==> src/rtl/key_session_mem_ctrl_if.sv <==
// Command/memory/transmit bundle for key_session_mem_ctrl.
//   master : command front-end / datapath side; drives InputKey, ValidCmd, RW, TxDone
//            and observes the controller status and strobes.
//   slave  : the controller itself.
// Clock and reset are kept as plain ports on the controller.
interface key_session_mem_ctrl_if;
    logic InputKey;
    logic ValidCmd;
    logic RW;
    logic TxDone;
    logic Active;
    logic Mode;
    logic Busy;
    logic AccessMem;
    logic RWMem;
    logic SampleData;
    logic TxData;
    logic Locked;
    logic CmdDone;
    logic TxErr;

    modport master (
        output InputKey, ValidCmd, RW, TxDone,
        input  Active, Mode, Busy, AccessMem, RWMem, SampleData, TxData,
               Locked, CmdDone, TxErr
    );

    modport slave (
        input  InputKey, ValidCmd, RW, TxDone,
        output Active, Mode, Busy, AccessMem, RWMem, SampleData, TxData,
               Locked, CmdDone, TxErr
    );
endinterface

==> src/rtl/key_session_mem_ctrl.sv <==
// Key-gated session memory controller.
// A serial key (MSB first, one bit per ValidCmd) opens a session, the next
// strobed bit latches Mode, and each ValidCmd while the session is open runs a
// read or write command of 1 beat (Mode=0) or BURST_LEN beats (Mode=1).
// Wrong keys lead to a timed lock-out; missing TxDone aborts a read with TxErr;
// an idle session closes by itself.
// Ports:
//   Clk   : clock, rising edge
//   Reset : asynchronous, active-high; returns to key entry with all outputs 0
//   bus   : key_session_mem_ctrl_if.slave (command inputs, status/strobe outputs)
// All outputs are registered and decoded from the state being entered.
module key_session_mem_ctrl #(
    parameter int unsigned       KEY_W        = 4,
    parameter logic [KEY_W-1:0]  KEY_VAL      = 4'b1011,
    parameter int unsigned       BURST_LEN    = 4,
    parameter int unsigned       TX_TIMEOUT   = 16,
    parameter int unsigned       MAX_FAIL     = 3,
    parameter int unsigned       LOCK_CYCLES  = 32,
    parameter int unsigned       IDLE_TIMEOUT = 64
) (
    input logic                   Clk,
    input logic                   Reset,
    key_session_mem_ctrl_if.slave bus
);
    localparam int unsigned T_A  = (LOCK_CYCLES > TX_TIMEOUT) ? LOCK_CYCLES : TX_TIMEOUT;
    localparam int unsigned TMAX = (T_A > IDLE_TIMEOUT) ? T_A : IDLE_TIMEOUT;
    localparam int unsigned TW   = $clog2(TMAX + 1);
    localparam int unsigned BCW  = $clog2(KEY_W + 1);
    localparam int unsigned FW   = $clog2(MAX_FAIL + 1);
    localparam int unsigned BW   = $clog2(BURST_LEN + 1);

    typedef enum logic [2:0] {
        S_KEY, S_LOCKED, S_MODE, S_ACTIVE, S_SAMPLE, S_ACCESS, S_TX
    } state_t;

    state_t           state, state_n;
    logic [KEY_W-1:0] key_sr, key_sr_n, key_shift;
    logic [BCW-1:0]   bit_cnt, bit_cnt_n;
    logic [FW-1:0]    fail_cnt, fail_cnt_n;
    logic [TW-1:0]    timer, timer_n;  // lock-out, TX wait and idle share one timer
    logic [BW-1:0]    beat, beat_n;
    logic             rw_lat, rw_n;
    logic             mode_q, mode_n;
    logic             cmd_done_n, tx_err_n, beat_end;
    logic             busy_n;

    // Keep only the newest KEY_W bits of the serial key.
    assign key_shift = KEY_W'({key_sr, bus.InputKey});
    assign busy_n    = (state_n == S_SAMPLE) || (state_n == S_ACCESS) || (state_n == S_TX);
    assign bus.Mode  = mode_q;

    always_comb begin
        state_n    = state;
        key_sr_n   = key_sr;
        bit_cnt_n  = bit_cnt;
        fail_cnt_n = fail_cnt;
        timer_n    = timer;
        beat_n     = beat;
        rw_n       = rw_lat;
        mode_n     = mode_q;
        cmd_done_n = 1'b0;
        tx_err_n   = 1'b0;
        beat_end   = 1'b0;
        case (state)
            S_KEY: begin
                if (bus.ValidCmd) begin
                    key_sr_n = key_shift;
                    if (bit_cnt == BCW'(KEY_W - 1)) begin
                        bit_cnt_n = '0;
                        if (key_shift == KEY_VAL) begin
                            state_n    = S_MODE;
                            fail_cnt_n = '0;
                        end else if (fail_cnt == FW'(MAX_FAIL - 1)) begin
                            state_n    = S_LOCKED;
                            fail_cnt_n = FW'(MAX_FAIL);
                            timer_n    = '0;
                        end else begin
                            fail_cnt_n = fail_cnt + FW'(1);
                        end
                    end else begin
                        bit_cnt_n = bit_cnt + BCW'(1);
                    end
                end
            end
            S_LOCKED: begin
                if (timer == TW'(LOCK_CYCLES - 1)) begin
                    state_n    = S_KEY;
                    fail_cnt_n = '0;
                    timer_n    = '0;
                end else begin
                    timer_n = timer + TW'(1);
                end
            end
            S_MODE: begin
                if (bus.ValidCmd) begin
                    mode_n  = bus.InputKey;
                    state_n = S_ACTIVE;
                    timer_n = '0;
                end
            end
            S_ACTIVE: begin
                if (bus.ValidCmd) begin
                    beat_n  = '0;
                    rw_n    = bus.RW;
                    timer_n = '0;
                    state_n = bus.RW ? S_ACCESS : S_SAMPLE;
                end else if (timer == TW'(IDLE_TIMEOUT - 1)) begin
                    state_n = S_KEY;
                    mode_n  = 1'b0;
                    timer_n = '0;
                end else begin
                    timer_n = timer + TW'(1);
                end
            end
            S_SAMPLE: state_n = S_ACCESS;
            S_ACCESS: begin
                if (rw_lat) begin
                    state_n = S_TX;
                    timer_n = '0;
                end else begin
                    beat_end = 1'b1;
                end
            end
            S_TX: begin
                // TxDone on the last allowed cycle still completes the beat.
                if (bus.TxDone) begin
                    beat_end = 1'b1;
                end else if (timer == TW'(TX_TIMEOUT - 1)) begin
                    state_n  = S_ACTIVE;
                    tx_err_n = 1'b1;
                    timer_n  = '0;
                end else begin
                    timer_n = timer + TW'(1);
                end
            end
            default: state_n = S_KEY;
        endcase

        if (beat_end) begin
            timer_n = '0;
            if (mode_q && (beat != BW'(BURST_LEN - 1))) begin
                beat_n  = beat + BW'(1);
                state_n = rw_lat ? S_ACCESS : S_SAMPLE;
            end else begin
                state_n    = S_ACTIVE;
                cmd_done_n = 1'b1;
            end
        end
    end

    always_ff @(posedge Clk or posedge Reset) begin
        if (Reset) begin
            state          <= S_KEY;
            key_sr         <= '0;
            bit_cnt        <= '0;
            fail_cnt       <= '0;
            timer          <= '0;
            beat           <= '0;
            rw_lat         <= 1'b0;
            mode_q         <= 1'b0;
            bus.Active     <= 1'b0;
            bus.Busy       <= 1'b0;
            bus.AccessMem  <= 1'b0;
            bus.RWMem      <= 1'b0;
            bus.SampleData <= 1'b0;
            bus.TxData     <= 1'b0;
            bus.Locked     <= 1'b0;
            bus.CmdDone    <= 1'b0;
            bus.TxErr      <= 1'b0;
        end else begin
            state          <= state_n;
            key_sr         <= key_sr_n;
            bit_cnt        <= bit_cnt_n;
            fail_cnt       <= fail_cnt_n;
            timer          <= timer_n;
            beat           <= beat_n;
            rw_lat         <= rw_n;
            mode_q         <= mode_n;
            bus.Active     <= (state_n == S_ACTIVE) || busy_n;
            bus.Busy       <= busy_n;
            bus.AccessMem  <= (state_n == S_ACCESS);
            bus.RWMem      <= (state_n == S_ACCESS) && rw_n;
            bus.SampleData <= (state_n == S_SAMPLE);
            bus.TxData     <= (state_n == S_TX);
            bus.Locked     <= (state_n == S_LOCKED);
            bus.CmdDone    <= cmd_done_n;
            bus.TxErr      <= tx_err_n;
        end
    end
endmodule
==> src/flat_wrapper.sv <==
// flat-port wrapper written by rule: the top's interface ports become plain ports
module key_session_mem_ctrl_flat 
#(
    parameter int unsigned       KEY_W        = 4,
    parameter logic [KEY_W-1:0]  KEY_VAL      = 4'b1011,
    parameter int unsigned       BURST_LEN    = 4,
    parameter int unsigned       TX_TIMEOUT   = 16,
    parameter int unsigned       MAX_FAIL     = 3,
    parameter int unsigned       LOCK_CYCLES  = 32,
    parameter int unsigned       IDLE_TIMEOUT = 64
)
  (Clk, Reset, bus_InputKey, bus_ValidCmd, bus_RW, bus_TxDone, bus_Active, bus_Mode, bus_Busy, bus_AccessMem, bus_RWMem, bus_SampleData, bus_TxData, bus_Locked, bus_CmdDone, bus_TxErr);
  key_session_mem_ctrl_if bus_i ();
  input logic Clk;
  input logic Reset;
  input wire logic [$bits(bus_i.InputKey)-1:0] bus_InputKey;
  input wire logic [$bits(bus_i.ValidCmd)-1:0] bus_ValidCmd;
  input wire logic [$bits(bus_i.RW)-1:0] bus_RW;
  input wire logic [$bits(bus_i.TxDone)-1:0] bus_TxDone;
  output wire logic [$bits(bus_i.Active)-1:0] bus_Active;
  output wire logic [$bits(bus_i.Mode)-1:0] bus_Mode;
  output wire logic [$bits(bus_i.Busy)-1:0] bus_Busy;
  output wire logic [$bits(bus_i.AccessMem)-1:0] bus_AccessMem;
  output wire logic [$bits(bus_i.RWMem)-1:0] bus_RWMem;
  output wire logic [$bits(bus_i.SampleData)-1:0] bus_SampleData;
  output wire logic [$bits(bus_i.TxData)-1:0] bus_TxData;
  output wire logic [$bits(bus_i.Locked)-1:0] bus_Locked;
  output wire logic [$bits(bus_i.CmdDone)-1:0] bus_CmdDone;
  output wire logic [$bits(bus_i.TxErr)-1:0] bus_TxErr;
  assign bus_i.InputKey = bus_InputKey;
  assign bus_i.ValidCmd = bus_ValidCmd;
  assign bus_i.RW = bus_RW;
  assign bus_i.TxDone = bus_TxDone;
  assign bus_Active = bus_i.Active;
  assign bus_Mode = bus_i.Mode;
  assign bus_Busy = bus_i.Busy;
  assign bus_AccessMem = bus_i.AccessMem;
  assign bus_RWMem = bus_i.RWMem;
  assign bus_SampleData = bus_i.SampleData;
  assign bus_TxData = bus_i.TxData;
  assign bus_Locked = bus_i.Locked;
  assign bus_CmdDone = bus_i.CmdDone;
  assign bus_TxErr = bus_i.TxErr;
  key_session_mem_ctrl #(.KEY_W(KEY_W), .KEY_VAL(KEY_VAL), .BURST_LEN(BURST_LEN), .TX_TIMEOUT(TX_TIMEOUT), .MAX_FAIL(MAX_FAIL), .LOCK_CYCLES(LOCK_CYCLES), .IDLE_TIMEOUT(IDLE_TIMEOUT)) u_core (.Clk(Clk), .Reset(Reset), .bus(bus_i));
endmodule
==> config.mk <==
export PLATFORM = asap7
export DESIGN_NAME = key_session_mem_ctrl_flat
export DESIGN_NICKNAME = d
export VERILOG_FILES = /design/src/rtl/key_session_mem_ctrl_if.sv /design/src/rtl/key_session_mem_ctrl.sv /design/src/flat_wrapper.sv
export SDC_FILE = /design/constraint.sdc
export NUM_CORES = 1
export LEC_CHECK = 0
export ABC_CLOCK_PERIOD_IN_PS = 710
export BUFFER_PORTS_ARGS = -buffer_cell BUFx2_ASAP7_75t_R
export CORE_AREA = 0.8 0.8 7.9 8.1
export CORNER = WC
export DETAILED_ROUTE_END_ITERATION = 10
export DIE_AREA = 0 0 8.7 8.9
export PLACE_DENSITY = 0.72
export SLEW_MARGIN = 40
export SYNTH_ARGS = -nofsm -noshare
export SYNTH_HDL_FRONTEND = slang
export SYNTH_SLANG_ARGS = --single-unit
export TNS_END_PERCENT = 10
==> constraint.sdc <==
# times in ps, capacitances in fF
create_clock -name Clk -period 710 [get_ports Clk]
set_clock_uncertainty 20 [all_clocks]
set_input_delay 0 -clock Clk [delete_from_list [all_inputs] [get_ports Clk]]
set_output_delay 0 -clock Clk [all_outputs]
set_load 0.5 [all_outputs]
==> asap7_excerpts/config.mk <==
# Some lines of asap7/config.mk
# A value set with ?= is a default, which the design's own settings replace.
export DONT_USE_CELLS          = *x1p*_ASAP7* *xp*_ASAP7*
export DONT_USE_CELLS          += SDF* ICG*
export IO_PLACER_H             ?= M4
export IO_PLACER_V             ?= M5
export MIN_ROUTING_LAYER       ?= M2
export MIN_CLK_ROUTING_LAYER   ?= M4
export MAX_ROUTING_LAYER       ?= M7
==> asap7_excerpts/tech.lef <==
# Some lines of asap7/lef/asap7_tech_1x_201209.lef
LAYER M2
  TYPE ROUTING ;
  DIRECTION HORIZONTAL ;
  WIDTH 0.018 ;
  PITCH 0.045 0.036 ;
END M2
LAYER M3
  TYPE ROUTING ;
  DIRECTION VERTICAL ;
  PITCH 0.036 ;
  WIDTH 0.018 ;
END M3
LAYER M4
  TYPE ROUTING ;
  DIRECTION HORIZONTAL ;
  PITCH 0.048 ;
  WIDTH 0.024 ;
END M4
LAYER M5
  TYPE ROUTING ;
  DIRECTION VERTICAL ;
  PITCH 0.048 ;
  WIDTH 0.024 ;
END M5
LAYER M6
  TYPE ROUTING ;
  DIRECTION HORIZONTAL ;
  PITCH 0.064 ;
  WIDTH 0.032 ;
END M6
LAYER M7
  TYPE ROUTING ;
  DIRECTION VERTICAL ;
  PITCH 0.064 ;
  WIDTH 0.032 ;
  TYPE ROUTING ;
  DIRECTION VERTICAL ;
END M7
# Some lines of asap7/lef/asap7sc7p5t_28_R_1x_220121a.lef
SITE asap7sc7p5t
  CLASS CORE ;
  SIZE 0.054 BY 0.270 ;
END asap7sc7p5t
==> asap7_excerpts/setRC.tcl <==
# Some lines of asap7/setRC.tcl
# Resistance in kohm and capacitance in fF, per um of wire. Final timing uses extracted values instead.
set_layer_rc -layer M2 -resistance 4.62311E-02 -capacitance 1.84542E-01
set_layer_rc -layer M3 -resistance 3.63251E-02 -capacitance 1.53955E-01
set_layer_rc -layer M4 -resistance 2.03083E-02 -capacitance 1.89434E-01
set_layer_rc -layer M5 -resistance 1.93005E-02 -capacitance 1.71593E-01
set_layer_rc -layer M6 -resistance 1.18619E-02 -capacitance 1.76146E-01
set_layer_rc -layer M7 -resistance 1.25311E-02 -capacitance 1.47030E-01
set_wire_rc -signal -resistance 3.23151E-02 -capacitance 1.73323E-01
set_wire_rc -clock -resistance 5.13971E-02 -capacitance 1.44549E-01
==> asap7_excerpts/cells.lib <==
/* Excerpt of the cell library that the flow read, with its values unchanged. Cells: for some kinds
   of gate, the type with the most total area after synthesis of run 1. It also covers part of the
   worst setup path after layout of run 1. Delay tables are given for some arcs of that path, cut to
   the rows and columns near its slews and loads. Of an arc's conditions, only those that set its
   delay on the path are kept. Units and nominal conditions, the same in each file, are given once.
   Everything else is left out. */
/* asap7/lib/NLDM/asap7sc7p5t_AO_RVT_SS_nldm_211120.lib.gz */
library (asap7sc7p5t_AO_RVT_SS_nldm_211120) {
  delay_model : table_lookup;
  capacitive_load_unit (1,ff);
  leakage_power_unit : "1pW";
  time_unit : "1ps";
  voltage_unit : "1V";
  input_threshold_pct_fall : 50;
  input_threshold_pct_rise : 50;
  nom_temperature : 100;
  nom_voltage : 0.63;
  output_threshold_pct_fall : 50;
  output_threshold_pct_rise : 50;
  slew_lower_threshold_pct_fall : 10;
  slew_lower_threshold_pct_rise : 10;
  slew_upper_threshold_pct_fall : 90;
  slew_upper_threshold_pct_rise : 90;
  operating_conditions (PVT_0P63V_100C) {
    process : 1;
    temperature : 100;
    voltage : 0.63;
  }
  lu_table_template (delay_template_7x7_x1) {
    variable_1 : input_net_transition;
    variable_2 : total_output_net_capacitance;
  }
  cell (AO21x1_ASAP7_75t_R) {
    area : 0.08748;
    leakage_power () {
      value : 1595.57;
    }
    pin (Y) {
      direction : output;
      function : "(A1 * A2) + (B)";
    }
    pin (A1) {
      direction : input;
      capacitance : 0.514506;
    }
    pin (A2) {
      direction : input;
      capacitance : 0.528252;
    }
    pin (B) {
      direction : input;
      capacitance : 0.529141;
    }
  }
  cell (AOI221x1_ASAP7_75t_R) {
    area : 0.20412;
    pin (Y) {
      direction : output;
      function : "(!A1 * !B1 * !C) + (!A1 * !B2 * !C) + (!A2 * !B1 * !C) + (!A2 * !B2 * !C)";
      timing () {
        related_pin : "C";
        timing_sense : negative_unate;
        timing_type : combinational;
        when : "(A1 * !A2 * B1 * !B2)";
        cell_fall (delay_template_7x7_x1) {
          index_1 ("20, 40");
          index_2 ("2.88, 5.76, 11.52");
          values ( \
            "36.0169, 57.2206, 99.1051", \
            "43.456, 64.6837, 106.622" \
          );
        }
      }
    }
    pin (A1) {
      direction : input;
      capacitance : 0.820883;
    }
    pin (A2) {
      direction : input;
      capacitance : 0.775728;
    }
    pin (B1) {
      direction : input;
      capacitance : 0.822134;
    }
    pin (B2) {
      direction : input;
      capacitance : 0.782233;
    }
    pin (C) {
      direction : input;
      capacitance : 0.816621;
    }
  }
}
/* asap7/lib/NLDM/asap7sc7p5t_INVBUF_RVT_SS_nldm_220122.lib.gz */
library (asap7sc7p5t_INVBUF_RVT_SS_nldm_211120) {
  cell (INVx1_ASAP7_75t_R) {
    area : 0.04374;
    leakage_power () {
      value : 707.158;
    }
    pin (Y) {
      direction : output;
      function : "!A";
    }
    pin (A) {
      direction : input;
      capacitance : 0.578766;
    }
  }
}
/* asap7/lib/NLDM/asap7sc7p5t_SEQ_RVT_SS_nldm_220123.lib */
library (asap7sc7p5t_SEQ_RVT_SS_nldm_220123) {
  lu_table_template (delay_template_7x7) {
    variable_1 : input_net_transition;
    variable_2 : total_output_net_capacitance;
  }
  cell (DFFASRHQNx1_ASAP7_75t_R) {
    area : 0.37908;
    leakage_power () {
      value : 4004.39;
    }
    pin (QN) {
      direction : output;
      function : "IQN";
      timing () {
        related_pin : "CLK";
        timing_sense : non_unate;
        timing_type : rising_edge;
        cell_rise (delay_template_7x7) {
          index_1 ("40, 80");
          index_2 ("2.88, 5.76, 11.52");
          values ( \
            "109.524, 131.846, 170.7", \
            "120.426, 142.748, 181.592" \
          );
        }
      }
    }
    pin (CLK) {
      direction : input;
      capacitance : 0.433982;
    }
    pin (D) {
      direction : input;
      capacitance : 0.527811;
    }
    pin (RESETN) {
      direction : input;
      capacitance : 0.704025;
    }
    pin (SETN) {
      direction : input;
      capacitance : 1.02641;
    }
    ff (IQN,IQNN) {
      clear : "!SETN";
      clocked_on : "CLK";
      next_state : "!D";
      preset : "!RESETN";
    }
  }
}
/* asap7/lib/NLDM/asap7sc7p5t_SIMPLE_RVT_SS_nldm_211120.lib.gz */
library (asap7sc7p5t_SIMPLE_RVT_SS_nldm_211120) {
  lu_table_template (delay_template_7x7_x1) {
    variable_1 : input_net_transition;
    variable_2 : total_output_net_capacitance;
  }
  cell (AND3x2_ASAP7_75t_R) {
    area : 0.10206;
    pin (Y) {
      direction : output;
      function : "(A * B * C)";
      timing () {
        related_pin : "A";
        timing_sense : positive_unate;
        timing_type : combinational;
        cell_rise (delay_template_7x7_x1) {
          index_1 ("40, 80, 160");
          index_2 ("1.44, 2.88, 5.76");
          values ( \
            "49.6849, 56.2925, 67.3672", \
            "60.5579, 67.3084, 78.4107", \
            "76.2499, 83.1626, 94.417" \
          );
        }
      }
    }
    pin (A) {
      direction : input;
      capacitance : 0.548068;
    }
    pin (B) {
      direction : input;
      capacitance : 0.509482;
    }
    pin (C) {
      direction : input;
      capacitance : 0.542222;
    }
  }
  cell (AND4x1_ASAP7_75t_R) {
    area : 0.10206;
    leakage_power () {
      value : 1383.4;
    }
    pin (Y) {
      direction : output;
      function : "(A * B * C * D)";
      timing () {
        related_pin : "C";
        timing_sense : positive_unate;
        timing_type : combinational;
        cell_rise (delay_template_7x7_x1) {
          index_1 ("20, 40, 80");
          index_2 ("0.72, 1.44");
          values ( \
            "45.9436, 52.4657", \
            "49.8562, 56.3401", \
            "56.5809, 63.245" \
          );
        }
      }
    }
    pin (A) {
      direction : input;
      capacitance : 0.553061;
    }
    pin (B) {
      direction : input;
      capacitance : 0.510941;
    }
    pin (C) {
      direction : input;
      capacitance : 0.507309;
    }
    pin (D) {
      direction : input;
      capacitance : 0.526481;
    }
  }
  cell (NAND3x2_ASAP7_75t_R) {
    area : 0.2916;
    pin (Y) {
      direction : output;
      function : "(!A) + (!B) + (!C)";
      timing () {
        related_pin : "B";
        timing_sense : negative_unate;
        timing_type : combinational;
        cell_rise (delay_template_7x7_x1) {
          index_1 ("80, 160, 320");
          index_2 ("2.88, 5.76, 11.52");
          values ( \
            "47.8488, 59.6118, 78.7595", \
            "65.2852, 81.3634, 106.662", \
            "90.4209, 111.927, 146.682" \
          );
        }
      }
    }
    pin (A) {
      direction : input;
      capacitance : 2.46724;
    }
    pin (B) {
      direction : input;
      capacitance : 2.40927;
    }
    pin (C) {
      direction : input;
      capacitance : 2.20627;
    }
  }
  cell (NOR2x1_ASAP7_75t_R) {
    area : 0.08748;
    leakage_power () {
      value : 1352.53;
    }
    pin (Y) {
      direction : output;
      function : "(!A * !B)";
    }
    pin (A) {
      direction : input;
      capacitance : 0.940205;
    }
    pin (B) {
      direction : input;
      capacitance : 0.955654;
    }
  }
}
# [Use of the excerpt's cells after synthesis of run 1]
[synth_cells_by_type] cell_type="DFFASRHQNx1" n=31 total_area_um2=11.751
[synth_cells_by_type] cell_type="INVx1" n=29 total_area_um2=1.268
[synth_cells_by_type] cell_type="AO21x1" n=12 total_area_um2=1.050
[synth_cells_by_type] cell_type="AND4x1" n=10 total_area_um2=1.021
[synth_cells_by_type] cell_type="NOR2x1" n=11 total_area_um2=0.962
[synth_cells_by_type] cell_type="AND3x2" n=3 total_area_um2=0.306
[synth_cells_by_type] cell_type="NAND3x2" n=1 total_area_um2=0.292
[synth_cells_by_type] cell_type="AOI221x1" n=1 total_area_um2=0.204
[synth_cells_by_type] cell_type="types not in the excerpt (24)" n=88 total_area_um2=9.462
[synth_cells_by_type] cell_type="total" n=186 total_area_um2=26.317

# [Slew, load and delay along the final worst setup path of run 1]
# Loads are pin plus wire capacitance. Wire resistance can move a delay away from a plain table lookup.
[layout_launch] path_kind="register to register" launch_clock_arrival_ps=74.6
[layout_path_arcs] cell_type="DFFASRHQNx1" pins="CLK -> QN" edges="rise -> rise" input_wire_delay_ps=0.0 in_slew_ps=46.8 fanout=13 output_load_fF=8.66 cell_delay_ps=152.9 t_out_ps=227.5
[layout_path_arcs] cell_type="AND4x2" pins="B -> Y" edges="rise -> rise" input_wire_delay_ps=0.7 in_slew_ps=145.8 fanout=6 output_load_fF=5.01 cell_delay_ps=96.3 t_out_ps=324.6
[layout_path_arcs] cell_type="AND3x2" pins="B -> Y" edges="rise -> rise" input_wire_delay_ps=0.2 in_slew_ps=55.4 fanout=4 output_load_fF=2.97 cell_delay_ps=59.5 t_out_ps=384.3
[layout_path_arcs] cell_type="AND4x1" pins="C -> Y" edges="rise -> rise" input_wire_delay_ps=0.2 in_slew_ps=34.4 fanout=1 output_load_fF=1.12 cell_delay_ps=52.3 t_out_ps=436.8
[layout_path_arcs] cell_type="AOI221x1" pins="C -> Y" edges="rise -> fall" input_wire_delay_ps=0.1 in_slew_ps=29.7 fanout=2 output_load_fF=3.10 cell_delay_ps=41.1 t_out_ps=478.0
[layout_path_arcs] cell_type="NAND3x2" pins="B -> Y" edges="fall -> rise" input_wire_delay_ps=0.4 in_slew_ps=101.4 fanout=5 output_load_fF=3.27 cell_delay_ps=54.2 t_out_ps=532.6
[layout_path_arcs] cell_type="AND3x2" pins="A -> Y" edges="rise -> rise" input_wire_delay_ps=0.1 in_slew_ps=57.0 fanout=1 output_load_fF=0.56 cell_delay_ps=50.2 t_out_ps=582.9
[layout_capture] arrival_time_ps=583.0 required_ps=739.4 slack_ps=156.4

==> results.md, run 1 <==
* Number of hold buffers added after CTS at 16
* Number of flip-flops and latches in the synthesized netlist at 31
* Area of the die at approximately 77 µm²
* Starting utilization of the core area at 51.0%
* Total of cells resized after clock tree synthesis at 0
* Count of clock tree sinks at 31
* Number of failing hold endpoints at the final stage at 0
* Result of the run: complete, no violations
* Warnings from Yosys at 1
* Final design area excluding fillers at approximately 32 µm²
* Worst min path class: in -> reg
* Die Y at approximately 9 µm
* VDD IR-drop max at roughly 1.4 mV
* Sequential cell area fraction in the yosys report at 44.7%
* First drt pass iteration count at 3
* # IOs at 16
* Std-Cell Rows at 27
* Most instantiated flip-flop cell in the synthesis netlist: DFFASRHQNx1_ASAP7_75t_R
* Estimated wirelength of the detail-placed design at 328 µm
* Arrival time reported for the critical path endpoint at 583 ps
* Placed standard-cell area at 29.8 µm²
* Syn Area/Cell at 0.141 µm²
* Max Cap Viol at 0
* Worst-skew pair later-pin latency at 75 ps
* Leading cell types in the layout, fill and taps excluded: BUFx2_ASAP7_75t_R, DFFASRHQNx1_ASAP7_75t_R, TIEHIx1_ASAP7_75t_R
* Global-route wire length before repair at 762 µm
* Slew HR at 54.4%
* Post-synthesis cell type with the largest combined area: DFFASRHQNx1_ASAP7_75t_R
* Kind of start point of the critical path: register
* Die width at 8.70 µm
* Routed M2 length at approximately 170 µm
* Capturing element type of the critical path: register
* Number of library cell types mapped by synthesis at 32
* Antenna viol nets, final at 0
* Root buf cell: BUFx2_ASAP7_75t_R
* IO Port Bufs at 15
* Core box area at between 50 and 60 µm²
* ANT cells at 0
* Timing-limited maximum frequency at 1810 MHz
* DR DRC count at 0
* Final routed wirelength across all metal layers at 437 µm
* Fraction of registers with async set or reset after synthesis at 100%
* Sum of M4 wire segment lengths after detailed routing at 30 µm
* Instance count of the mapped netlist at 186
* Total grt overflow at 0
* Leakage component of the power at approximately 300 nW
* Final period util at slightly below 80%
* Clock slew at the register clock pins of the worst setup and hold paths at 48 ps
* Post-CTS setup buffer count at 0
* CP dominant cell by count: AND3x2_ASAP7_75t_R
* Number of global-route vias before repair at 1717
* Combined area of all synthesized cells at about 26 µm²
* Via count at around 1900
* M3 Routed Length at 224 µm
* Buf/Inv on CP at 0
* Fin. max-slew vios at 0
* Sum of negative setup slack at 0 ps
* Crit path max-delay cell type: DFFASRHQNx1_ASAP7_75t_R
* Total power per unit cell area at roughly 6500 mW/mm²
* Proportion of netlist area held by the largest area contributor at 44.7%
* Transition time at the pin with the least slew margin at ~150 ps
* WS Path Type: reg -> reg
* Number of buffers inserted during clock tree synthesis at 5
* H-Tree Depth at 2
* Final layout net count at around 260
* Number of buffers between clock root and the deepest sink at 2
* CP Cell Sequence: AND4x2, AND3x2, AND4x1, AOI221x1, NAND3x2, AND3x2
* Cell types with the largest area share after synthesis: DFFASRHQNx1_ASAP7_75t_R, INVx1_ASAP7_75t_R, AO21x1_ASAP7_75t_R, AND4x1_ASAP7_75t_R, NOR2x1_ASAP7_75t_R
* Tot GR Track Use at 7.66%
* Maximum number of pins on one net before global-route repair at 14
* CP peak stage delay at 153 ps
* Worst Hold Margin at approximately 4.8 ps
* Detailed Route Iter0 Violations at 56
* Worst-path fanout max at 13
* Critical path required time at 739 ps
* Time the final worst path needs with I/O delays and setup at 554 ps
* Fraction of final layout cells sized beyond drive strength 1 at 32.0%
* Placer congestion estimate at 0.552
* Number of endpoints failing setup at the final stage at 0
* Routed len/inst at 1.44 µm
* Synthesis-to-layout area growth at 20.8%
* Routed vias/inst at 6.19
* Most common cell after layout, fill and taps aside: BUFx2_ASAP7_75t_R
* RSZ-0062 raised after global routing: false
* TritonCTS clock tree: built
* Cell family with most CP delay: simple AND/OR/NAND/NOR gates
## area by class of cell
cell class	instances	area (µm²)
clock buffers	7	0.744
clock inverters	1	0.0729
fillers	303	19.8
inverters	31	1.40
multi-input cells	116	12.3
flip-flops and latches	31	11.8
well taps	54	1.57
tie cells	31	1.36
repair buffers	33	2.55
## through the flow
step	util, %	setup WS [ps]	total power (W)	instances
after detailed placement	57.8	164	0.000176	280
after global placement	57.2	167	0.000174	278
final	61.6	156	0.000205	304
after global routing	61.6	133	0.000215	304
after CTS	61.6	157	0.000206	304
after floorplan	-	231	0.000164	216
## logic make-up after synthesis
logic type,after synthesis,synth area share [%]
flip-flops,31,44.7
XOR/XNOR,4,2.44
AND/OR/NAND/NOR,66,24.5
other,1,0.166
AO/OA/AOI/OAI,46,19.9
buffers and inverters,38,8.31
## state kept, by name (all words and copies together) (netlist names)
name                   flops
u_core.fail_cnt            2
u_core.bus.TxErr           1
u_core.bus.Locked          1
u_core.bus.TxData          1
u_core.bus.Busy            1
u_core.bit_cnt             3
u_core.state               2
u_core.bus.RWMem           1
u_core.beat                3
u_core.bus.CmdDone         1
u_core.bus.Active          1
u_core.bus.AccessMem       1
u_core.rw_lat              1
u_core.bus.SampleData      1
u_core.bus.Mode            1
u_core.key_sr              3
u_core.timer               7
## power breakdown
part	internal, W	switching, W	total (W)
logic	0.0000525	0.0000536	0.000106
registers	0.0000539	0.0000169	0.0000708
clock network	0.0000144	0.0000137	0.0000281
## metal layers
metal | track usage (%) | vias to the layer above | share of wire [%]
M7 | 0 | - | 0
M6 | 0 | 0 | 0
M5 | 2.54 | 0 | 3.2
M4 | 2.01 | 18 | 6.9
M3 | 15.9 | 90 | 51
M2 | 16.8 | 1041 | 38
M1 | - | 732 | -
## synthesized netlist by cell type, types with 2 or more instances
cell and n:
AOI21x1_ASAP7_75t_R 3, DFFASRHQNx1_ASAP7_75t_R 31, AO32x1_ASAP7_75t_R 2, OR3x1_ASAP7_75t_R 6
OA21x2_ASAP7_75t_R 8, BUFx2_ASAP7_75t_R 3, OAI21x1_ASAP7_75t_R 8, XNOR2x2_ASAP7_75t_R 3
INVx2_ASAP7_75t_R 2, AND4x1_ASAP7_75t_R 10, AO21x1_ASAP7_75t_R 12, AND3x2_ASAP7_75t_R 3
AND3x1_ASAP7_75t_R 4, AND2x2_ASAP7_75t_R 9, INVx1_ASAP7_75t_R 29, NAND2x1_ASAP7_75t_R 9
AOI211x1_ASAP7_75t_R 3, OA211x2_ASAP7_75t_R 6, OAI22x1_ASAP7_75t_R 2, BUFx6f_ASAP7_75t_R 4
OR2x2_ASAP7_75t_R 2, NOR2x1_ASAP7_75t_R 11, AND4x2_ASAP7_75t_R 2, OR4x1_ASAP7_75t_R 6
## path summary, 6_finish.rpt
check	startpoint	slack, ps	end	cells past startpoint
worst max-delay path	u_core.state[0]	156	u_core.bus.RWMem	6
worst min-delay path	bus_TxDone	5	u_core.bus.TxErr	6
worst max register to register	u_core.state[0]	156	u_core.bus.RWMem	6
worst min register to register	u_core.fail_cnt[1]	74	u_core.fail_cnt[1]	1
max in group asynchronous	Reset	582	u_core.key_sr[1]	7
min in group asynchronous	Reset	7	u_core.bus.TxErr	6
## worst reg2reg max path, stage delays in order, from the launching register on
cell	delay (ps)
DFFASRHQNx1_ASAP7_75t_R	153
AND4x2_ASAP7_75t_R	97
AND3x2_ASAP7_75t_R	60
AND4x1_ASAP7_75t_R	52
AOI221x1_ASAP7_75t_R	41
NAND3x2_ASAP7_75t_R	55
AND3x2_ASAP7_75t_R	50
Note: power is estimated with default switching activity, not from simulation.
==> run 2: changes to the inputs <==
--- a/config.mk
+++ b/config.mk
@@ -5,13 +5,13 @@
 export SDC_FILE = /design/constraint.sdc
 export NUM_CORES = 1
 export LEC_CHECK = 0
-export ABC_CLOCK_PERIOD_IN_PS = 710
+export ABC_CLOCK_PERIOD_IN_PS = 460
 export BUFFER_PORTS_ARGS = -buffer_cell BUFx2_ASAP7_75t_R
 export CORE_AREA = 0.8 0.8 7.9 8.1
 export CORNER = WC
 export DETAILED_ROUTE_END_ITERATION = 10
 export DIE_AREA = 0 0 8.7 8.9
-export PLACE_DENSITY = 0.72
+export PLACE_DENSITY = 0.74
 export SLEW_MARGIN = 40
 export SYNTH_ARGS = -nofsm -noshare
 export SYNTH_HDL_FRONTEND = slang
==> constraint.sdc (replaced) <==
# times in ps, capacitances in fF
create_clock -name Clk -period 460 [get_ports Clk]
set_clock_uncertainty 20 [all_clocks]
set_input_delay 0 -clock Clk [delete_from_list [all_inputs] [get_ports Clk]]
set_output_delay 0 -clock Clk [all_outputs]
set_load 0.5 [all_outputs]
==> run 2 against run 1 <==
Sequential cell count unchanged. Global-route usage rose by 0.75 points. Setup slack worse by 160 ps. First-iteration DRC count down 45%. The run now ends with setup timing unresolved. Largest cell class unchanged. Non-clock buffer count up 38.
==> results.md, run 2 (synthesis gave the netlist of run 1 again) <==
* Routed len/inst at 1.43 µm (-0.74%)
* Time the final worst path needs with I/O delays and setup at 462 ps (-91.9 ps)
* Number of global-route vias before repair at 1861 (+8.4%)
* Critical path required time at 492 ps (-248 ps)
* Worst min path class: in -> async
* Arrival time reported for the critical path endpoint at 493 ps (-90 ps)
* Final design area excluding fillers at 34.7 µm² (+9.1%)
* Core box area at 51.6 µm² (unchanged)
* Area of the die at 77.4 µm² (unchanged)
* Placed standard-cell area at 32.5 µm² (+9.1%)
* Routed vias/inst at 5.94 (-4.1%)
* Fin. max-slew vios at 0 (unchanged)
* Via count at 2030 (+7.9%)
* Starting utilization of the core area at 51.0% (unchanged)
* Count of clock tree sinks at 31 (unchanged)
* WS Path Type: reg -> reg
* Worst-path fanout max at 7 (-6)
* Worst-skew pair later-pin latency at 77 ps (+3 ps)
* Number of cells on the worst reg-to-reg path at 6 (unchanged)
* Total grt overflow at 0 (unchanged)
* Root buf cell: BUFx2_ASAP7_75t_R
* Slew HR at 71.6% (+17 points)
* Global-route wire length before repair at 817 µm (+7.2%)
* Std-Cell Rows at 27 (unchanged)
* Register with the most flip-flops: u_core.timer
* Most common cell after layout, fill and taps aside: BUFx2_ASAP7_75t_R
* Capture instance of the worst register-to-register path: u_core.bus.RWMem
* Leakage component of the power at 356 nW (+18%)
* Number of flip-flops in the largest register at 7 (unchanged)
* Fill cell count at 295 (-2.6%)
* Timing-limited maximum frequency at 2170 MHz (+20%)
* Estimated wirelength of the detail-placed design at 367 µm (+12%)
* Number of failing hold endpoints at the final stage at 0 (unchanged)
* Synthesis-to-layout area growth at 31.7%
* Cell family with most CP delay: simple AND/OR/NAND/NOR gates
* CP peak stage delay at 121 ps (-32 ps)
* TritonCTS clock tree: built
* Max Cap Viol at 0 (unchanged)
* Die width at 8.70 µm (unchanged)
* Result of the run: finished with violations
* Number of buffers inserted during clock tree synthesis at 5 (unchanged)
* Buf/Inv on CP at 0 (unchanged)
* ANT cells at 0 (unchanged)
* Capturing element type of the critical path: register
* Setup slack after layout at -1.74 ps (-158 ps)
* Die Y at 8.90 µm (unchanged)
* Antenna viol nets, final at 0 (unchanged)
* Leading cell types in the layout, fill and taps excluded: BUFx2_ASAP7_75t_R, DFFASRHQNx1_ASAP7_75t_R, TIEHIx1_ASAP7_75t_R
* Maximum number of pins on one net before global-route repair at 14 (unchanged)
* Tot Pwr at 0.000353 W (+72%)
* Number of buffers between clock root and the deepest sink at 2 (unchanged)
* Kind of start point of the critical path: register
* RSZ-0062 raised after global routing: true
* IO Port Bufs at 15 (unchanged)
* Violated checks: setup timing
* Pre-CTS WS at -3.82 ps (-168 ps)
* Fraction of final layout cells sized beyond drive strength 1 at 41.0% (+9.0 points)
* Transition time at the pin with the least slew margin at 90.9 ps (-55.0 ps)
* Reg-to-reg critical path startpoint: u_core.state[0]
* Clock slew at the register clock pins of the worst setup and hold paths at 49 ps (about the same)
* Total power per unit cell area at 10200 mW/mm² (+58%)
* Post-route core utilization at 67.2% (+5.6 points)
* Crit path max-delay cell type: DFFASRHQNx1_ASAP7_75t_R
* CP Cell Sequence: AND4x2, AND3x2, AND4x1, AOI221x1, NAND3x2, AND3x2
* Final routed wirelength across all metal layers at 488 µm (+12%)
* Placer congestion estimate at 0.538 (-2.6%)
* First drt pass iteration count at 3 (unchanged)
* Number of endpoints failing setup at the final stage at 3 (+3)
* VDD IR-drop max at 2.29 mV (+64%)
* H-Tree Depth at 2 (unchanged)
* # placed instances at 316 (+13%)
* Final period util at 100% (+22 points)
* Reg-to-reg slack, setup at -2 ps (-158 ps)
* Final layout net count at 293 (+15%)
* CP dominant cell by count: AND3x2_ASAP7_75t_R
* DR DRC count at 0 (unchanged)
* # IOs at 16 (unchanged)
* Detailed Route Iter0 Violations at 31 (-45%)
* Final standard cell count with taps included and fillers excluded at 342 (+13%)
* Tot GR Track Use at 8.41% (+0.75 points)
==> run 2: metal layers <==
layer | vias to the layer above | track usage [%] | routed length [µm]
M7 | - | 0 | 0
M2 | 1115 | 17.2 | 175
M6 | 0 | 0 | 0
M5 | 0 | 3.05 | 14
M4 | 15 | 1.96 | 32
M1 | 808 | - | -
M3 | 92 | 18.5 | 264
==> run 2: worst register-to-register path: stages, from the launching register on <==
cell,delay (ps)
DFFASRHQNx1_ASAP7_75t_R,121
AND4x2_ASAP7_75t_R,64
AND3x2_ASAP7_75t_R,45
AND4x1_ASAP7_75t_R,49
AOI221x1_ASAP7_75t_R,41
NAND3x2_ASAP7_75t_R,50
AND3x2_ASAP7_75t_R,48
==> run 2: stage by stage <==
stage	setup TNS (ps)	hold WS (ps)
2_1_floorplan	-64.1	-9.41
3_3_place_gp	0	22.1
3_5_place_dp	-7.63	-3.55
4_1_cts	-0.562	2.38
5_1_grt	-93.0	4.36
6_report	-2.96	5.12
==> run 2: power breakdown <==
part | total (W) | switching (W) | internal (W)
Sequential | 0.0000998 | 0.0000166 | 0.0000831
Clock | 0.0000443 | 0.0000220 | 0.0000222
Combinational | 0.000209 | 0.000101 | 0.000108
Total | 0.000353 | 0.000139 | 0.000213
==> run 2: final cells by class <==
type,instances,area [µm²],share of cell area [%]
multi-input combinational,116,12.3,35.6
sequential,31,11.8,33.9
timing repair buffer,71,5.44,15.7
tap,54,1.57,4.54
inverter,31,1.40,4.04
tie,31,1.36,3.91
clock buffer,7,0.744,2.14
clock inverter,1,0.0729,0.210
==> run 2: timing repair <==
item / 4_1_cts / 5_1_grt
pin swaps: 8 / 2
setup buffers: 4 / 0
gates resized for setup: 1 / 2
gates cloned: 0 / 0
endpoints found under the setup margin: 6 / 12
hold buffers: 14 / 0
endpoints found under the hold margin: 41 / 0
==> run 2: worst max-delay path by stage <==
| stage | start | end | slack [ps] | cells past startpoint |
|---|---|---|---|---|
| 5_1_grt | u_core.state[0] | u_core.bus.SampleData | -18 | 6 |
| 6_report | u_core.state[0] | u_core.bus.RWMem | -2 | 6 |
| 3_5_place_dp | u_core.bus.Busy | u_core.bus.Locked | -4 | 6 |
| 4_1_cts | u_core.state[0] | u_core.bus.RWMem | -0.6 | 6 |
| 3_3_place_gp | u_core.state[0] | u_core.bus.Locked | 0.2 | 6 |
| 2_1_floorplan | u_core.timer[0] | u_core.timer[4] | -14 | 7 |
==> run 3: changes to the inputs <==
--- a/config.mk
+++ b/config.mk
@@ -12,6 +12,7 @@
 export DETAILED_ROUTE_END_ITERATION = 10
 export DIE_AREA = 0 0 8.7 8.9
 export PLACE_DENSITY = 0.74
+export SETUP_SLACK_MARGIN = 40.0
 export SLEW_MARGIN = 40
 export SYNTH_ARGS = -nofsm -noshare
 export SYNTH_HDL_FRONTEND = slang
==> run 3 against run 2 <==
The flow still finishes with violations (setup timing). Critical path depth stayed put. Sequential power hardly changed. Via count is 1.5% lower. Largest cell class unchanged. Largest power group unchanged.
==> results.md, run 3 (synthesis gave the netlist of run 1 again) <==
* First drt pass iteration count at 2 (-1)
* Count of clock tree sinks at 31 (unchanged)
* Global-route wire length before repair at 820 µm (+0.37%)
* Capturing element type of the critical path: register
* Time the final worst path needs with I/O delays and setup at 463 ps (+1.08 ps)
* Flip-flop and latch area at 11.8 µm² (unchanged)
* Total grt overflow at 0 (unchanged)
* TritonCTS clock tree: built
* Result of the run: finished with violations
* Worst-path fanout max at 7 (unchanged)
* Die Y at 8.90 µm (unchanged)
* Starting utilization of the core area at 51.0% (unchanged)
* Worst min path class: in -> async
* Routed M2 length at 178 µm (+1.7%)
* Register with the most flip-flops: u_core.timer
* Timing-limited maximum frequency at 2160 MHz (-0.23%)
* Antenna viol nets, final at 0 (unchanged)
* Most common cell after layout, fill and taps aside: BUFx2_ASAP7_75t_R
* Clock slew at the register clock pins of the worst setup and hold paths at 49 ps (about the same)
* Slew HR at 72.3% (+0.65 points)
* Leading cell types in the layout, fill and taps excluded: BUFx2_ASAP7_75t_R, DFFASRHQNx1_ASAP7_75t_R, TIEHIx1_ASAP7_75t_R
* Arrival time reported for the critical path endpoint at 494 ps (about the same)
* Kind of start point of the critical path: register
* Fraction of final layout cells sized beyond drive strength 1 at 42.4% (+1.4 points)
* M3 Routed Length at 268 µm (+1.5%)
* Die width at 8.70 µm (unchanged)
* Final standard cell count with taps included and fillers excluded at 342 (unchanged)
* Critical path required time at 492 ps (about the same)
* Std-Cell Rows at 27 (unchanged)
* Number of global-route vias before repair at 1880 (+1.0%)
* ANT cells at 0 (unchanged)
* Violated checks: setup timing
* Routed vias/inst at 5.85 (-1.5%)
* Area of the die at 77.4 µm² (unchanged)
* Max Cap Viol at 0 (unchanged)
* Tot GR Track Use at 8.46% (+0.057 points)
* Number of flip-flops in the largest register at 7 (unchanged)
* DR DRC count at 0 (unchanged)
* VDD IR-drop max at 2.47 mV (+8.1%)
* Final layout net count at 293 (unchanged)
* Routed len/inst at 1.44 µm (+0.82%)
* Setup slack after layout at -2.82 ps (-1.08 ps)
* Fin. max-slew vios at 0 (unchanged)
* # IOs at 16 (unchanged)
* Number of failing hold endpoints at the final stage at 0 (unchanged)
* Final period util at 101% (+0.23 points)
* Fill cell count at 287 (-2.7%)
* WS Path Type: reg -> reg
* Synthesis-to-layout area growth at 32.9%
* Tot Pwr at 0.000358 W (+1.3%)
* Worst-skew pair later-pin latency at 77 ps (about the same)
* Leakage component of the power at 362 nW (+1.8%)
* Placer congestion estimate at 0.538 (unchanged)
* H-Tree Depth at 2 (unchanged)
* Sum of M4 wire segment lengths after detailed routing at 31 µm (-3.1%)
* Number of buffers between clock root and the deepest sink at 2 (unchanged)
* Number of endpoints failing setup at the final stage at 3 (unchanged)
* Area of combinational cells with multiple inputs at 12.6 µm² (+2.2%)
* Via count at 1999 (-1.5%)
* Core box area at 51.6 µm² (unchanged)
* Number of cells on the worst reg-to-reg path at 6 (unchanged)
* Maximum number of pins on one net before global-route repair at 14 (unchanged)
* Total power per unit cell area at 10200 mW/mm² (+0.45%)
* Number of buffers inserted during clock tree synthesis at 5 (unchanged)
* Transition time at the pin with the least slew margin at 88.8 ps (-2.09 ps)
* # placed instances at 316 (unchanged)
* RSZ-0062 raised after global routing: true
* Estimated wirelength of the detail-placed design at 367 µm (unchanged)
* Detailed Route Iter0 Violations at 43 (+39%)
* IO Port Bufs at 15 (unchanged)
* Root buf cell: BUFx2_ASAP7_75t_R
* Final routed wirelength across all metal layers at 492 µm (+0.82%)
-- run 3: cell types whose count changed in the layout (fill, tap and decap cells not counted) --
cell,before,now
OR2x2_ASAP7_75t_R,2,1
NOR2x1_ASAP7_75t_R,11,8
NOR2x2_ASAP7_75t_R,0,3
BUFx3_ASAP7_75t_R,3,5
AND4x1_ASAP7_75t_R,10,9
AND4x2_ASAP7_75t_R,2,3
BUFx2_ASAP7_75t_R,70,68
OR2x6_ASAP7_75t_R,0,1
-- run 3: worst paths after layout --
check | start | end | slack [ps]
min in group Clk | bus_TxDone | u_core.timer[6] | 5
worst max register to register | u_core.state[0] | u_core.bus.RWMem | -3
worst min register to register | u_core.key_sr[2] | u_core.key_sr[2] | 82
worst max-delay path | u_core.state[0] | u_core.bus.RWMem | -3
max in group asynchronous | Reset | u_core.state[0] | 341
worst min-delay path | Reset | u_core.bus.CmdDone | 5
-- run 3: timing repair --
item	in CTS	in global routing
setup buffers	4	0
endpoints found under the hold margin	42	0
gates cloned	0	0
pin swaps	16	7
hold buffers	14	0
endpoints found under the setup margin	15	19
resized for setup	9	1
-- run 3: final cells by class --
| class | instances | area share, % |
|---|---|---|
| multi-input combinational | 116 | 36.1 |
| sequential | 31 | 33.6 |
| timing repair buffer | 71 | 15.6 |
| tap | 54 | 4.50 |
| inverter | 31 | 4.00 |
| tie | 31 | 3.88 |
| clock buffer | 7 | 2.13 |
| clock inverter | 1 | 0.208 |
-- run 3: worst max-delay path: stages (launching register included) --
cell and delay (ps):
DFFASRHQNx1_ASAP7_75t_R 121, AND4x2_ASAP7_75t_R 64, AND3x2_ASAP7_75t_R 45, AND4x1_ASAP7_75t_R 50
AOI221x1_ASAP7_75t_R 41, NAND3x2_ASAP7_75t_R 50, AND3x2_ASAP7_75t_R 48
-- run 3: power breakdown --
part	switching (W)	total [W]	leakage, nW	internal (W)
Clock	0.0000220	0.0000442	13.3	0.0000222
Sequential	0.0000167	0.0000999	66.5	0.0000831
Combinational	0.000102	0.000214	282	0.000111
Total	0.000141	0.000358	362	0.000217
-- run 3: metal layers --
metal | share of wire [%] | global-route usage [%] | vias to the layer above
M7 | 0 | 0 | -
M6 | 0 | 0 | 0
M5 | 2.8 | 3.05 | 0
M4 | 6.3 | 2.01 | 14
M3 | 54 | 18.7 | 88
M2 | 36 | 17.2 | 1089
M1 | - | - | 808
-- run 3: metrics by stage --
stage                     TNS [ps]  util, %  hold WS (ps)  worst slack [ps]  area [µm²]
after floorplan              -64.1        -         -9.41             -14.5        27.6
after global placement           0     62.5          22.1             0.155        32.2
after detailed placement     -7.63     63.0         -3.55             -3.82        32.5
after CTS                   -0.562     67.8          1.97            -0.562        35.0
after global routing         -92.6     67.8          2.28             -18.1        35.0
final                        -5.18     67.8          5.28             -2.82        35.0
